File: config.mk
export PLATFORM = ihp-sg13g2
export DESIGN_NAME = fetch_prefetch_queue
export DESIGN_NICKNAME = d
export VERILOG_FILES = /design/src/rtl/fetch_prefetch_queue.sv
export SDC_FILE = /design/constraint.sdc
export NUM_CORES = 1
export LEC_CHECK = 0
export BUFFER_PORTS_ARGS = -buffer_cell sg13g2_buf_2
export CAP_MARGIN = 15
export CORE_ASPECT_RATIO = 1.1
export CORE_MARGIN = 25
export CORE_UTILIZATION = 40
export DETAILED_ROUTE_END_ITERATION = 10
export GPL_TIMING_DRIVEN = 0
export PLACE_DENSITY = 0.68
export SLEW_MARGIN = 20
export SYNTH_ARGS = -nofsm -noshare
export SYNTH_HDL_FRONTEND = slang
export SYNTH_SLANG_ARGS = --single-unit
File: constraint.sdc
create_clock -name clk -period 2.1 [get_ports clk]
set_input_delay 0.105 -clock clk [delete_from_list [all_inputs] [get_ports clk]]
set_output_delay 0.105 -clock clk [all_outputs]
set_load 0.05 [all_outputs]
File: src/rtl/fetch_prefetch_queue.sv
// Instruction prefetch queue between the CPU fetch stage and the memory instruction port.
// It prefetches sequential words ahead of the CPU, and a CPU address that misses the queue head redirects fetching.
module fetch_prefetch_queue #(
  parameter int          DEPTH    = 4,
  parameter logic [31:0] PF_LIMIT = 32'h0000_FFFC
) (
  input  logic        clk,
  input  logic        rst,
  input  logic [31:0] cpu_addr,
  input  logic        cpu_enable,
  output logic        cpu_valid,
  output logic [31:0] cpu_data,
  output logic [31:0] mem_addr,
  output logic        mem_enable,
  input  logic        mem_valid,
  input  logic [31:0] mem_data
);

  localparam int AW = $clog2(DEPTH);
  localparam int CW = AW + 1;

  typedef enum logic [1:0] {
    M_IDLE = 2'd0,
    M_BUSY = 2'd1,
    M_GAP  = 2'd2
  } mstate_t;

  logic [29:0]   r_q_addr [DEPTH];
  logic [31:0]   r_q_data [DEPTH];
  logic [AW-1:0] r_rd_ptr;
  logic [AW-1:0] r_wr_ptr;
  logic [CW-1:0] r_count;
  logic [31:0]   r_pf_addr;
  logic          r_discard;
  mstate_t       r_state;

  logic          w_cpu_req;
  logic          w_in_flight;
  logic          w_hit;
  logic          w_pending;
  logic          w_miss;
  logic          w_return;
  logic          w_push;
  logic [31:0]   w_next_pf;
  logic [CW-1:0] w_count_eff;
  logic          w_issue;
  logic          w_unused;

  // cpu_enable is stale while cpu_valid is high, so requests are only seen outside that cycle
  assign w_cpu_req   = cpu_enable & ~cpu_valid;
  assign w_in_flight = (r_state == M_BUSY);
  assign w_hit       = w_cpu_req && (r_count != '0) && (r_q_addr[r_rd_ptr] == cpu_addr[31:2]);
  assign w_pending   = w_cpu_req && (r_count == '0) && w_in_flight && !r_discard &&
                       (mem_addr[31:2] == cpu_addr[31:2]);
  assign w_miss      = w_cpu_req && !w_hit && !w_pending;
  assign w_return    = w_in_flight && mem_valid;
  // A flush in the same cycle as a returning word drops that word
  assign w_push      = w_return && !r_discard && !w_miss;
  assign w_next_pf   = w_miss ? {cpu_addr[31:2], 2'b00} : r_pf_addr;
  assign w_count_eff = w_miss ? '0 : r_count;
  assign w_issue     = (r_state == M_IDLE) && (w_count_eff < CW'(DEPTH)) &&
                       ((w_next_pf <= PF_LIMIT) ||
                        (w_cpu_req && (w_next_pf[31:2] == cpu_addr[31:2])));
  assign w_unused    = ^cpu_addr[1:0];

  always_ff @(posedge clk) begin
    if (w_push) begin
      r_q_addr[r_wr_ptr] <= mem_addr[31:2];
      r_q_data[r_wr_ptr] <= mem_data;
    end
  end

  always_ff @(posedge clk) begin
    if (rst) begin
      r_rd_ptr  <= '0;
      r_wr_ptr  <= '0;
      r_count   <= '0;
      cpu_valid <= 1'b0;
      cpu_data  <= 32'd0;
    end else begin
      cpu_valid <= w_hit;
      if (w_hit) begin
        cpu_data <= r_q_data[r_rd_ptr];
      end
      if (w_miss) begin
        r_rd_ptr <= '0;
        r_wr_ptr <= '0;
        r_count  <= '0;
      end else begin
        if (w_push) begin
          r_wr_ptr <= r_wr_ptr + AW'(1);
        end
        if (w_hit) begin
          r_rd_ptr <= r_rd_ptr + AW'(1);
        end
        r_count <= r_count + CW'(w_push) - CW'(w_hit);
      end
    end
  end

  always_ff @(posedge clk) begin
    if (rst) begin
      r_state    <= M_IDLE;
      mem_enable <= 1'b0;
      mem_addr   <= 32'd0;
      r_pf_addr  <= 32'd0;
      r_discard  <= 1'b0;
    end else begin
      // A word already returning this cycle is dropped directly, so it must not arm the flag
      if (w_miss && w_in_flight && !mem_valid) begin
        r_discard <= 1'b1;
      end else if (w_return) begin
        r_discard <= 1'b0;
      end
      if (w_issue) begin
        r_pf_addr <= w_next_pf + 32'd4;
      end else if (w_miss) begin
        r_pf_addr <= w_next_pf;
      end
      case (r_state)
        M_IDLE: begin
          if (w_issue) begin
            mem_addr   <= w_next_pf;
            mem_enable <= 1'b1;
            r_state    <= M_BUSY;
          end
        end
        M_BUSY: begin
          if (mem_valid) begin
            mem_enable <= 1'b0;
            r_state    <= M_GAP;
          end
        end
        M_GAP: begin
          r_state <= M_IDLE;
        end
        default: begin
          mem_enable <= 1'b0;
          r_state    <= M_IDLE;
        end
      endcase
    end
  end

endmodule

==> reports/metrics.cfg, run 1 <==
[cells_and_area]
instances_no_fill=2289
syn_to_final_growth_pct=38.4
num-fill-cells=4053
multiInputGateArea_um2=14700
regArea_um2=17500
fin_area_um2=46700
num_antenna_cells=0
num-nets-final=2355
drive_above_1_share=0.235

[worst_setup_path]
cpMaxStageDelayCell=or4_1
crit_path_start_kind=flop
cp_num_cells=23
cp_num_buf_inv=14
r2r_slack_ns=-0.83
required_ns=2.25
reg2reg_depth=23
critPathCaptureType=flop
arrival_ns=3.08
critPathCapture=r_pf_addr[13]$_SDFFE_PP0P_
slowest_delay_ns=0.26
path_cells=buf_16, buf_16, buf_16, buf_4, buf_2, buf_1, nand3b_1, nand4_1, nor4_1, nand3_1, or4_1, buf_8, buf_16, buf_16, buf_16, buf_16, a21o_2, buf_8, buf_2, buf_8, and3_1, o21ai_1, o21ai_1
rr_endpoint=r_pf_addr[13]$_SDFFE_PP0P_
path_class=flop to flop
path_max_fanout=8
cp_common_cell=buf_16
cp_top_family=buffers and inverters

[clocking]
htreeDepth=3
worstSkewPairLatency_ns=0.28
cts_buffer_depth=3
cts_sinks=358
clkTransAtPathRegs_ns=0.02
cts_buffers=54
clockRootBuffer=buf_16
cts_tree=done

[min_path]
hold_class=primary input to flop

[sta]
relSlewSlack=0.817
setup_viol=356
finClkSkew_ns=0.0135
hold_violations=0
worstMarginPinSlew_ns=0.460
period_needed_ns=2.93
fmax_mhz=342
fin_crit_sh=1.39
rsz0062_at_grt=true
drv_slew=0
timing.final.ws_setup_ns=-0.828
drv_fanout=0
final.setup.tns_ns=-238.60

[outcome]
violations=negative setup slack
status=finished, violations left

[die]
num_rows=80
ioPinCount=134
die_w_um=327
dieArea_um2=116000
start_util=0.404
tap_cells=0
die_h_um=355
core_area_um2=83600

[route]
wl_mm=86.2
metal2Wirelength_mm=40.4
ant_nets=0
dr.pass1.iters=5
wl_metal4_mm=5.16
via_count=14000
wl_metal3_mm=40.5
vias_per_cell=6.13
drc_errors=0
drt_iter0_markers=1055
top_layer=Metal5
avgRoutedWirePerCell_um=37.7

[grt]
grt_pass1_wl_mm=119
overflow=0
antenna_found_initial=0
grt_max_degree=9
grt_pass1_vias=14500
grt_usage=0.0915

[logic_synthesis]
ys_seq_area_frac=0.520
netlist_area_um2=33800
ys_seq_elements=358
synth_area_leaders=dfrbpq_1, mux2_1, mux4_1
post-synth-top-area-cell=dfrbpq_1
synthFlopType=dfrbpq_1
syn-instance-count=1572
yosysWarnings=1
synth_top_area_frac=0.520
synth_area_per_cell_um2=21.5
yosysUniqueCellTypes=36

[place]
port_buffers=100
gp_congestion=0.534
place_inst=2106
dp_hpwl_mm=63.3
place_area_um2=37900
dpl_worst_slack_ns=-2.32

[power]
p_comb_frac=0.113
p_int_mw=14.8
p_sw_mw=3.23
vdd_ir_drop_max_mv=8.73
clockPowerShare=0.334
p_seq_frac=0.553
swShare=0.179
leakagePower_nw=2770
power_density_nw_per_um2=386

[flow_run]
maxCapViolCount=0

==> placed cells by master, fill, tap and decap left out, types with 13 or more instances in the layout <==
cell type / synthesis / final
a21oi_1: 67 / 24
a21oi_2: 0 / 43
and2_1: 24 / 24
and3_1: 13 / 13
buf_1: 116 / 170
buf_16: 9 / 172
buf_2: 23 / 133
buf_8: 17 / 56
dfrbpq_1: 358 / 357
inv_1: 32 / 32
mux2_1: 318 / 311
mux4_1: 51 / 51
nand2_1: 117 / 64
nand2_2: 1 / 54
nand3_1: 29 / 29
nand4_1: 21 / 21
nor2_1: 91 / 56
nor2_2: 1 / 36
nor3_1: 39 / 16
nor3_2: 0 / 23
nor4_1: 22 / 20
o21ai_1: 31 / 31
tiehi: 1 / 358
xnor2_1: 39 / 39
xor2_1: 60 / 60
==> cell families after synthesis <==
kind of cell,share of synthesized area
mux,0.228
flops,0.520
buf+inv,0.0673
other cells,0.000215
compound gates,0.0360
simple gates,0.106
xor+xnor,0.0426
==> synth_stat cells, types with 2 or more instances <==
cell	n
mux4_1	51
nor4_1	22
a22oi_1	8
buf_16	9
mux2_1	318
xnor2_1	39
nor4_2	2
and4_1	11
nor2b_1	8
buf_1	116
o21ai_1	31
a21oi_1	67
nand2b_1	11
a21o_1	12
a221oi_1	6
xor2_1	60
nor2_1	91
nand3b_1	5
nand2_1	117
nand4_1	21
inv_1	32
or3_1	6
nor3_1	39
or2_1	5
buf_4	16
nand3_1	29
and3_1	13
dfrbpq_1	358
buf_8	17
and2_1	24
buf_2	23
==> how the worst min path moves through the flow <==
stage                         startpoint                   endpoint  slack [ns]  cells after the start
6_report                    mem_data[12]  r_q_data[2][12]$_DFFE_PP_        0.05                      2
5_1_grt                     mem_data[12]  r_q_data[2][12]$_DFFE_PP_       0.002                      2
4_1_cts                     mem_data[12]  r_q_data[2][12]$_DFFE_PP_       0.001                      2
3_5_place_dp   r_pf_addr[0]$_SDFFE_PP0P_  r_pf_addr[0]$_SDFFE_PP0P_        0.29                      1
3_3_place_gp   r_pf_addr[1]$_SDFFE_PP0P_  r_pf_addr[1]$_SDFFE_PP0P_        0.28                      1
2_1_floorplan                  mem_valid    r_state[1]$_SDFFE_PP0P_        0.21                      2
==> layout make-up <==
cell class	instances	area share
buffer	166	0.0586
clock buffer	57	0.0553
clock inverter	1	0.000155
inverter	33	0.00388
multi-input combinational	999	0.315
sequential	358	0.375
tie	358	0.0556
timing repair buffer	317	0.136
==> registers in the layout (all words and copies together) (netlist names), named ones only <==
signal and cells:
cpu_data 32, cpu_valid 1, mem_addr 32, mem_enable 1, r_count 3, r_discard 1, r_pf_addr 32, r_q_addr 120
r_q_data 128, r_rd_ptr 2, r_state 2, r_wr_ptr 2
==> metal layers <==
metal / vias up / GRT usage
Metal2: 6552 / 0.205
Metal1: 6868 / -
Metal3: 585 / 0.160
Metal5: - / 0
Metal4: 22 / 0.00587
==> power groups by stage <==
stage	registers (mW)	clock network [mW]	logic, mW
after CTS	9.98	6.05	1.78
after global placement	10.0	0	1.52
final	9.98	6.03	2.03
after global routing	10.0	6.30	2.15
after detailed placement	10.1	0	1.56
after floorplan	10.1	0	1.06
==> timing repair <==
action / in CTS / in global routing
setup buffers: 85 / 57
gates resized for setup: 319 / 271
pin swaps: 27 / 74
hold endpoints to repair: 2 / 0
cloned: 0 / 0
hold buffers: 2 / 0
endpoints found under the setup margin: 357 / 357
==> stage by stage <==
| step | power, mW | utilization | hold WS, ns |
|---|---|---|---|
| after floorplan | 11.1 | - | 0.211 |
| after global placement | 11.6 | 0.447 | 0.281 |
| after detailed placement | 11.6 | 0.454 | 0.286 |
| after CTS | 17.8 | 0.528 | 0.00139 |
| after global routing | 18.5 | 0.559 | 0.00216 |
| final | 18.0 | 0.559 | 0.0477 |
Note: power is estimated with default switching activity, not from simulation.
==> run 2: changes to the inputs <==
--- a/config.mk
+++ b/config.mk
@@ -9,10 +9,10 @@
 export CAP_MARGIN = 15
 export CORE_ASPECT_RATIO = 1.1
 export CORE_MARGIN = 25
-export CORE_UTILIZATION = 40
+export CORE_UTILIZATION = 35
 export DETAILED_ROUTE_END_ITERATION = 10
 export GPL_TIMING_DRIVEN = 0
-export PLACE_DENSITY = 0.68
+export PLACE_DENSITY = 0.62
 export SLEW_MARGIN = 20
 export SYNTH_ARGS = -nofsm -noshare
 export SYNTH_HDL_FRONTEND = slang
==> run 2 against run 1 <==
Sequential cell count unchanged; clock power is 0.7% higher; sequential power hardly changed; non-clock buffer count grew 20; largest power group unchanged; the run still ends with negative setup slack unresolved; first-iteration DRC count down 9.7%; final area grew 0.28%; wire length increased by 1.5%; total power rose by 0.45%; worst hold slack got worse by 0.00080 ns.
==> reports/metrics.cfg, run 2 (synthesized netlist as in run 1, its figures left out) <==
[outcome]
status=finished, violations left
violations=negative setup slack

[sta]
hold_violations=0  ; unchanged
rsz0062_at_grt=true
hold_slack_ns=0.0469  ; -0.000800 ns
drv_slew=0  ; unchanged
period_needed_ns=3.07  ; +0.141 ns
relSlewSlack=0.798  ; -0.0182
worstMarginPinSlew_ns=0.506  ; +0.0456 ns
fin_crit_sh=1.46  ; +0.0670
setup_viol=357  ; +0.28%
timing.final.ws_setup_ns=-0.968  ; -0.141 ns
drv_fanout=0  ; unchanged
finClkSkew_ns=0.0176  ; +0.00407 ns
fmax_mhz=326  ; -4.6%

[place]
place_area_um2=37900  ; unchanged
port_buffers=100  ; unchanged
dp_hpwl_mm=64.7  ; +2.2%
dpl_worst_slack_ns=-2.64  ; -0.325 ns
gp_congestion=0.534  ; +0.11%

[die]
start_util=0.356  ; -0.0479
ioPinCount=134  ; unchanged
dieArea_um2=130000  ; +12%
die_h_um=376  ; +5.9%
die_w_um=346  ; +5.8%
core_area_um2=94800  ; +13%
tap_cells=0  ; unchanged
num_rows=85  ; +6.3%

[grt]
grt_usage=0.0843  ; -0.00715
overflow=0  ; unchanged
grt_pass1_wl_mm=123  ; +3.0%
antenna_found_initial=0  ; unchanged
grt_max_degree=9  ; unchanged
grt_pass1_vias=14800  ; +2.2%

[clocking]
clkTransAtPathRegs_ns=0.03  ; about the same
worstSkewPairLatency_ns=0.29  ; about the same
htreeDepth=3  ; unchanged
cts_buffer_depth=3  ; unchanged
clockRootBuffer=buf_16
cts_sinks=358  ; unchanged
cts_tree=done
cts_buffers=54  ; unchanged

[route]
ant_nets=0  ; unchanged
vias_per_cell=6.06  ; -1.1%
wl_mm=87.4  ; +1.5%
dr.pass1.iters=5  ; unchanged
drt_iter0_markers=953  ; -9.7%
drc_errors=0  ; unchanged
avgRoutedWirePerCell_um=37.9  ; +0.58%
via_count=14000  ; -0.20%

[power]
power.total_mw=18.1  ; +0.45%
power_density_nw_per_um2=387  ; +0.16%
vdd_ir_drop_max_mv=6.96  ; -20%
leakagePower_nw=3450  ; +25%

[cells_and_area]
multiInputGateArea_um2=14600  ; -0.57%
syn_to_final_growth_pct=38.8
regArea_um2=17500  ; unchanged
mostFrequentLayoutCell=tiehi
reg_top3=r_q_data x128, r_q_addr x120
num_antenna_cells=0  ; unchanged
regMostFlops=r_q_data
largest_reg_flops=128  ; unchanged
fin_area_um2=46900  ; +0.28%
layout_common_cells=tiehi, dfrbpq_1, mux2_1, buf_1, buf_16
num-fill-cells=5015  ; +24%
num-nets-final=2375  ; +0.85%
drive_above_1_share=0.224  ; -0.0111

[worst_setup_path]
rr_endpoint=r_pf_addr[9]$_SDFFE_PP0P_
cp_top_family=simple AND/OR/NAND/NOR gates
r2r_slack_ns=-0.97  ; -0.14 ns
crit_path_start_kind=flop
cpMaxStageDelayCell=mux4_1
path_max_fanout=7  ; -1
required_ns=2.26  ; about the same
arrival_ns=3.23  ; +0.15 ns
path_cells=buf_2, mux4_1, xnor2_1, nand4_1, nor4_2, nand4_1, buf_2, buf_8, or4_1, buf_8, buf_16, buf_8, a21o_2, buf_8, buf_16, buf_16, and3_1, o21ai_1, o21ai_1
critPathCaptureType=flop
cp_common_cell=buf_8
reg2reg_depth=19  ; -17%
path_class=flop to flop
slowest_delay_ns=0.29  ; +0.03 ns
cp_num_buf_inv=9  ; -5

[min_path]
whs_endpoint=r_q_data[0][5]$_DFFE_PP_
hold_start=mem_data[5]
worstHoldPathCells=2  ; unchanged
hold_class=primary input to flop

[flow_run]
maxCapViolCount=0  ; unchanged

[run 2: cell types whose count changed in the layout (fill, tap and decap cells not counted), sizes merged]
cell and delta:
dlygate4sd3 +24, buf -4
[run 2: worst max path at each step]
stage          slack (ns)  depth (start not counted)  start                        end
2_1_floorplan       -0.06                         16   flop  r_q_addr[3][10]$_DFFE_PP_
3_3_place_gp        -1.06                         14   flop  r_q_addr[2][16]$_DFFE_PP_
3_5_place_dp        -2.64                         21   flop  mem_addr[19]$_SDFFE_PP0P_
4_1_cts             -0.92                         21   flop  r_q_addr[1][17]$_DFFE_PP_
5_1_grt             -1.11                         20   flop  r_pf_addr[9]$_SDFFE_PP0P_
6_report            -0.97                         19   flop  r_pf_addr[9]$_SDFFE_PP0P_
[run 2: per-stage QoR]
stage,TNS [ns],instances,util
after floorplan,-6.21,1929,-
after global routing,-342.31,2309,0.494
after detailed placement,-771.48,2106,0.400
after global placement,-326.26,2029,0.394
after CTS,-286.28,2281,0.484
final,-301.41,2309,0.494
[run 2: repair_timing]
item                       4_1_cts  5_1_grt
setup buffers                  129       44
hold buffers                    24        2
resized for setup              435      129
setup endpoints to repair      357      357
pin swaps                       52       52
hold endpoints to repair        60        3
[run 2: per-layer routing]
metal / routed length (µm) / GRT usage / share of wire / vias up
Metal3: 41400 / 0.148 / 0.47 / 520
Metal5: 54 / 0 / 0.00062 / -
Metal4: 4940 / 0.00576 / 0.056 / 20
Metal1: - / - / - / 6922
Metal2: 41000 / 0.187 / 0.47 / 6537
[run 2: area by class of cell]
cell class              count  share of cell area
tie cells                 358              0.0555
multi-input cells         999               0.312
inverters                  33             0.00387
clock inverters             1            0.000155
plain buffers             167              0.0591
clock buffers              57              0.0552
repair buffers            336               0.140
flip-flops and latches    358               0.374
[run 2: power breakdown]
| group | total, mW | internal (mW) | switching (mW) |
|---|---|---|---|
| Sequential | 9.98 | 9.82 | 0.155 |
| Combinational | 2.07 | 1.08 | 0.990 |
| Clock | 6.07 | 3.95 | 2.12 |
| Total | 18.1 | 14.9 | 3.27 |
==> run 3: changes to the inputs <==
--- a/config.mk
+++ b/config.mk
@@ -5,14 +5,14 @@
 export SDC_FILE = /design/constraint.sdc
 export NUM_CORES = 1
 export LEC_CHECK = 0
-export BUFFER_PORTS_ARGS = -buffer_cell sg13g2_buf_2
 export CAP_MARGIN = 15
 export CORE_ASPECT_RATIO = 1.1
 export CORE_MARGIN = 25
 export CORE_UTILIZATION = 35
 export DETAILED_ROUTE_END_ITERATION = 10
+export DONT_BUFFER_PORTS = 1
 export GPL_TIMING_DRIVEN = 0
-export PLACE_DENSITY = 0.62
+export PLACE_DENSITY = 0.6
 export SLEW_MARGIN = 20
 export SYNTH_ARGS = -nofsm -noshare
 export SYNTH_HDL_FRONTEND = slang
==> run 3 against run 2 <==
Combinational power shrank 9%; non-clock buffer count shrank 105; sequential share of layout area grew 0.86 points; sequential power is essentially flat; utilization shrank 1.1 points; clock-buffer cell count is the same; the run still ends with negative setup slack unresolved; die area is the same.
==> reports/metrics.cfg, run 3 (synthesized netlist as in run 1, its figures left out) <==
[outcome]
status=finished, violations left
violations=negative setup slack

[cells_and_area]
regMostFlops=r_q_data
largest_reg_flops=128  ; unchanged
mostFrequentLayoutCell=tiehi
syn_to_final_growth_pct=35.7
num_antenna_cells=0  ; unchanged
drive_above_1_share=0.181  ; -0.0429
reg_top3=r_q_data x128, r_q_addr x120
layout_common_cells=tiehi, dfrbpq_1, mux2_1, buf_1, buf_16
num-nets-final=2270  ; -4.4%

[power]
power_density_nw_per_um2=393  ; +1.6%
vdd_ir_drop_max_mv=11.1  ; +60%
leakagePower_nw=3490  ; +1.3%
power.total_mw=18.0  ; -0.69%

[sta]
fmax_mhz=347  ; +6.3%
worstMarginPinSlew_ns=0.469  ; -0.0370 ns
hold_violations=0  ; unchanged
period_needed_ns=2.89  ; -0.183 ns
finClkSkew_ns=0.0114  ; -0.00621 ns
fin_crit_sh=1.37  ; -0.0869
timing.final.ws_setup_ns=-0.786  ; +0.183 ns
drv_fanout=0  ; unchanged
final.setup.tns_ns=-252.23  ; +49.18 ns
drv_slew=0  ; unchanged
relSlewSlack=0.813  ; +0.0147
setup_viol=357  ; unchanged
rsz0062_at_grt=true

[clocking]
htreeDepth=3  ; unchanged
clkTransAtPathRegs_ns=0.03  ; about the same
cts_sinks=358  ; unchanged
cts_buffers=54  ; unchanged
cts_buffer_depth=3  ; unchanged
cts_tree=done
worstSkewPairLatency_ns=0.29  ; about the same
clockRootBuffer=buf_16

[die]
tap_cells=0  ; unchanged
ioPinCount=134  ; unchanged
start_util=0.356  ; unchanged
dieArea_um2=130000  ; unchanged
die_w_um=346  ; unchanged
die_h_um=376  ; unchanged
core_area_um2=94800  ; unchanged
num_rows=85  ; unchanged

[grt]
overflow=0  ; unchanged
grt_max_degree=9  ; unchanged
grt_usage=0.0837  ; -0.000658
antenna_found_initial=0  ; unchanged
grt_pass1_vias=14300  ; -3.4%
grt_pass1_wl_mm=121  ; -1.2%

[place]
port_buffers=0  ; -100%
dpl_worst_slack_ns=-2.74  ; -0.0963 ns
dp_hpwl_mm=64.9  ; +0.34%
gp_congestion=0.545  ; +1.9%

[worst_setup_path]
critPathCaptureType=flop
arrival_ns=3.04  ; -0.19 ns
path_class=flop to flop
path_max_fanout=8  ; +1
crit_path_start_kind=flop
required_ns=2.26  ; about the same

[route]
drt_iter0_markers=704  ; -26%
ant_nets=0  ; unchanged
avgRoutedWirePerCell_um=39.1  ; +3.3%
vias_per_cell=6.12  ; +0.90%
drc_errors=0  ; unchanged
dr.pass1.iters=5  ; unchanged
wl_mm=86.2  ; -1.4%
via_count=13500  ; -3.7%

[min_path]
hold_class=primary input to flop

[flow_run]
maxCapViolCount=0  ; unchanged

==> run 3: cell types whose count changed in the layout (fill, tap and decap cells not counted), moves of 4 or more <==
| cell | change |
|---|---|
| buf_8 | +4 |
| nand2_1 | +7 |
| a21oi_1 | +8 |
| buf_16 | -5 |
| a21oi_2 | -8 |
| nor2_1 | +5 |
| buf_1 | -6 |
| mux2_1 | -4 |
| buf_2 | -107 |
| nor2_2 | -5 |
| nand2_2 | -7 |
| mux2_2 | +4 |
| dlygate4sd3_1 | +7 |
==> run 3: critical path: stages (launching register included) <==
cell      delay [ns]
dfrbpq_1        0.19
buf_8           0.09
buf_4           0.11
buf_4           0.18
buf_4           0.14
buf_2           0.18
mux4_1          0.21
xor2_1          0.11
nor4_1          0.15
nand4_1         0.16
buf_2           0.13
or4_1           0.22
buf_8           0.11
nand2_2         0.04
nand3_1         0.15
nor2_2          0.11
buf_8           0.14
buf_16          0.11
buf_16          0.08
mux2_1          0.17
==> run 3: final cells by class <==
cell class / instances / area [µm²]
buffer: 163 / 2630
clock inverter: 1 / 7.26
multi-input combinational: 999 / 14600
clock buffer: 57 / 2590
sequential: 358 / 17500
fill: 5059 / 49000
timing repair buffer: 235 / 5690
inverter: 33 / 181
tie: 358 / 2600
==> run 3: final timing paths <==
kind	start	depth (start not counted)	endpoint	slack [ns]
max	flop	19	r_q_addr[1][10]$_DFFE_PP_	-0.79
min	rst	3	r_pf_addr[0]$_SDFFE_PP0P_	0.16
max reg2reg	flop	19	r_q_addr[1][10]$_DFFE_PP_	-0.79
min reg2reg	r_pf_addr[0]$_SDFFE_PP0P_	1	r_pf_addr[0]$_SDFFE_PP0P_	0.29
==> run 3: repair_timing <==
action / CTS / global route
setup buffers: 102 / 40
pin swaps: 50 / 59
hold buffers: 33 / 0
hold endpoints to repair: 132 / 0
setup endpoints to repair: 357 / 357
gates resized for setup: 412 / 124
cloned: 0 / 0
==> run 3: power breakdown <==
part / switching, mW / internal [mW]
combinational: 0.874 / 1.01
sequential: 0.253 / 9.83
clock: 2.09 / 3.95
==> run 3: through the flow <==
step | hold slack, ns | instances | util | instance area [µm²]
final | 0.155 | 2204 | 0.483 | 45800
after global routing | 0.123 | 2204 | 0.483 | 45800
after CTS | 0.112 | 2186 | 0.472 | 44800
after detailed placement | 0.237 | 2006 | 0.391 | 37000
after global placement | 0.237 | 1929 | 0.385 | 36500
after floorplan | 0.211 | 1929 | - | 36500
==> run 3: per-layer routing <==
| metal | global-route usage | up-vias | wire, µm |
|---|---|---|---|
| Metal2 | 0.184 | 6354 | 40800 |
| Metal3 | 0.147 | 419 | 41100 |
| Metal4 | 0.00769 | 2 | 4280 |
| Metal1 | - | 6707 | - |
| Metal5 | 0 | - | 35 |
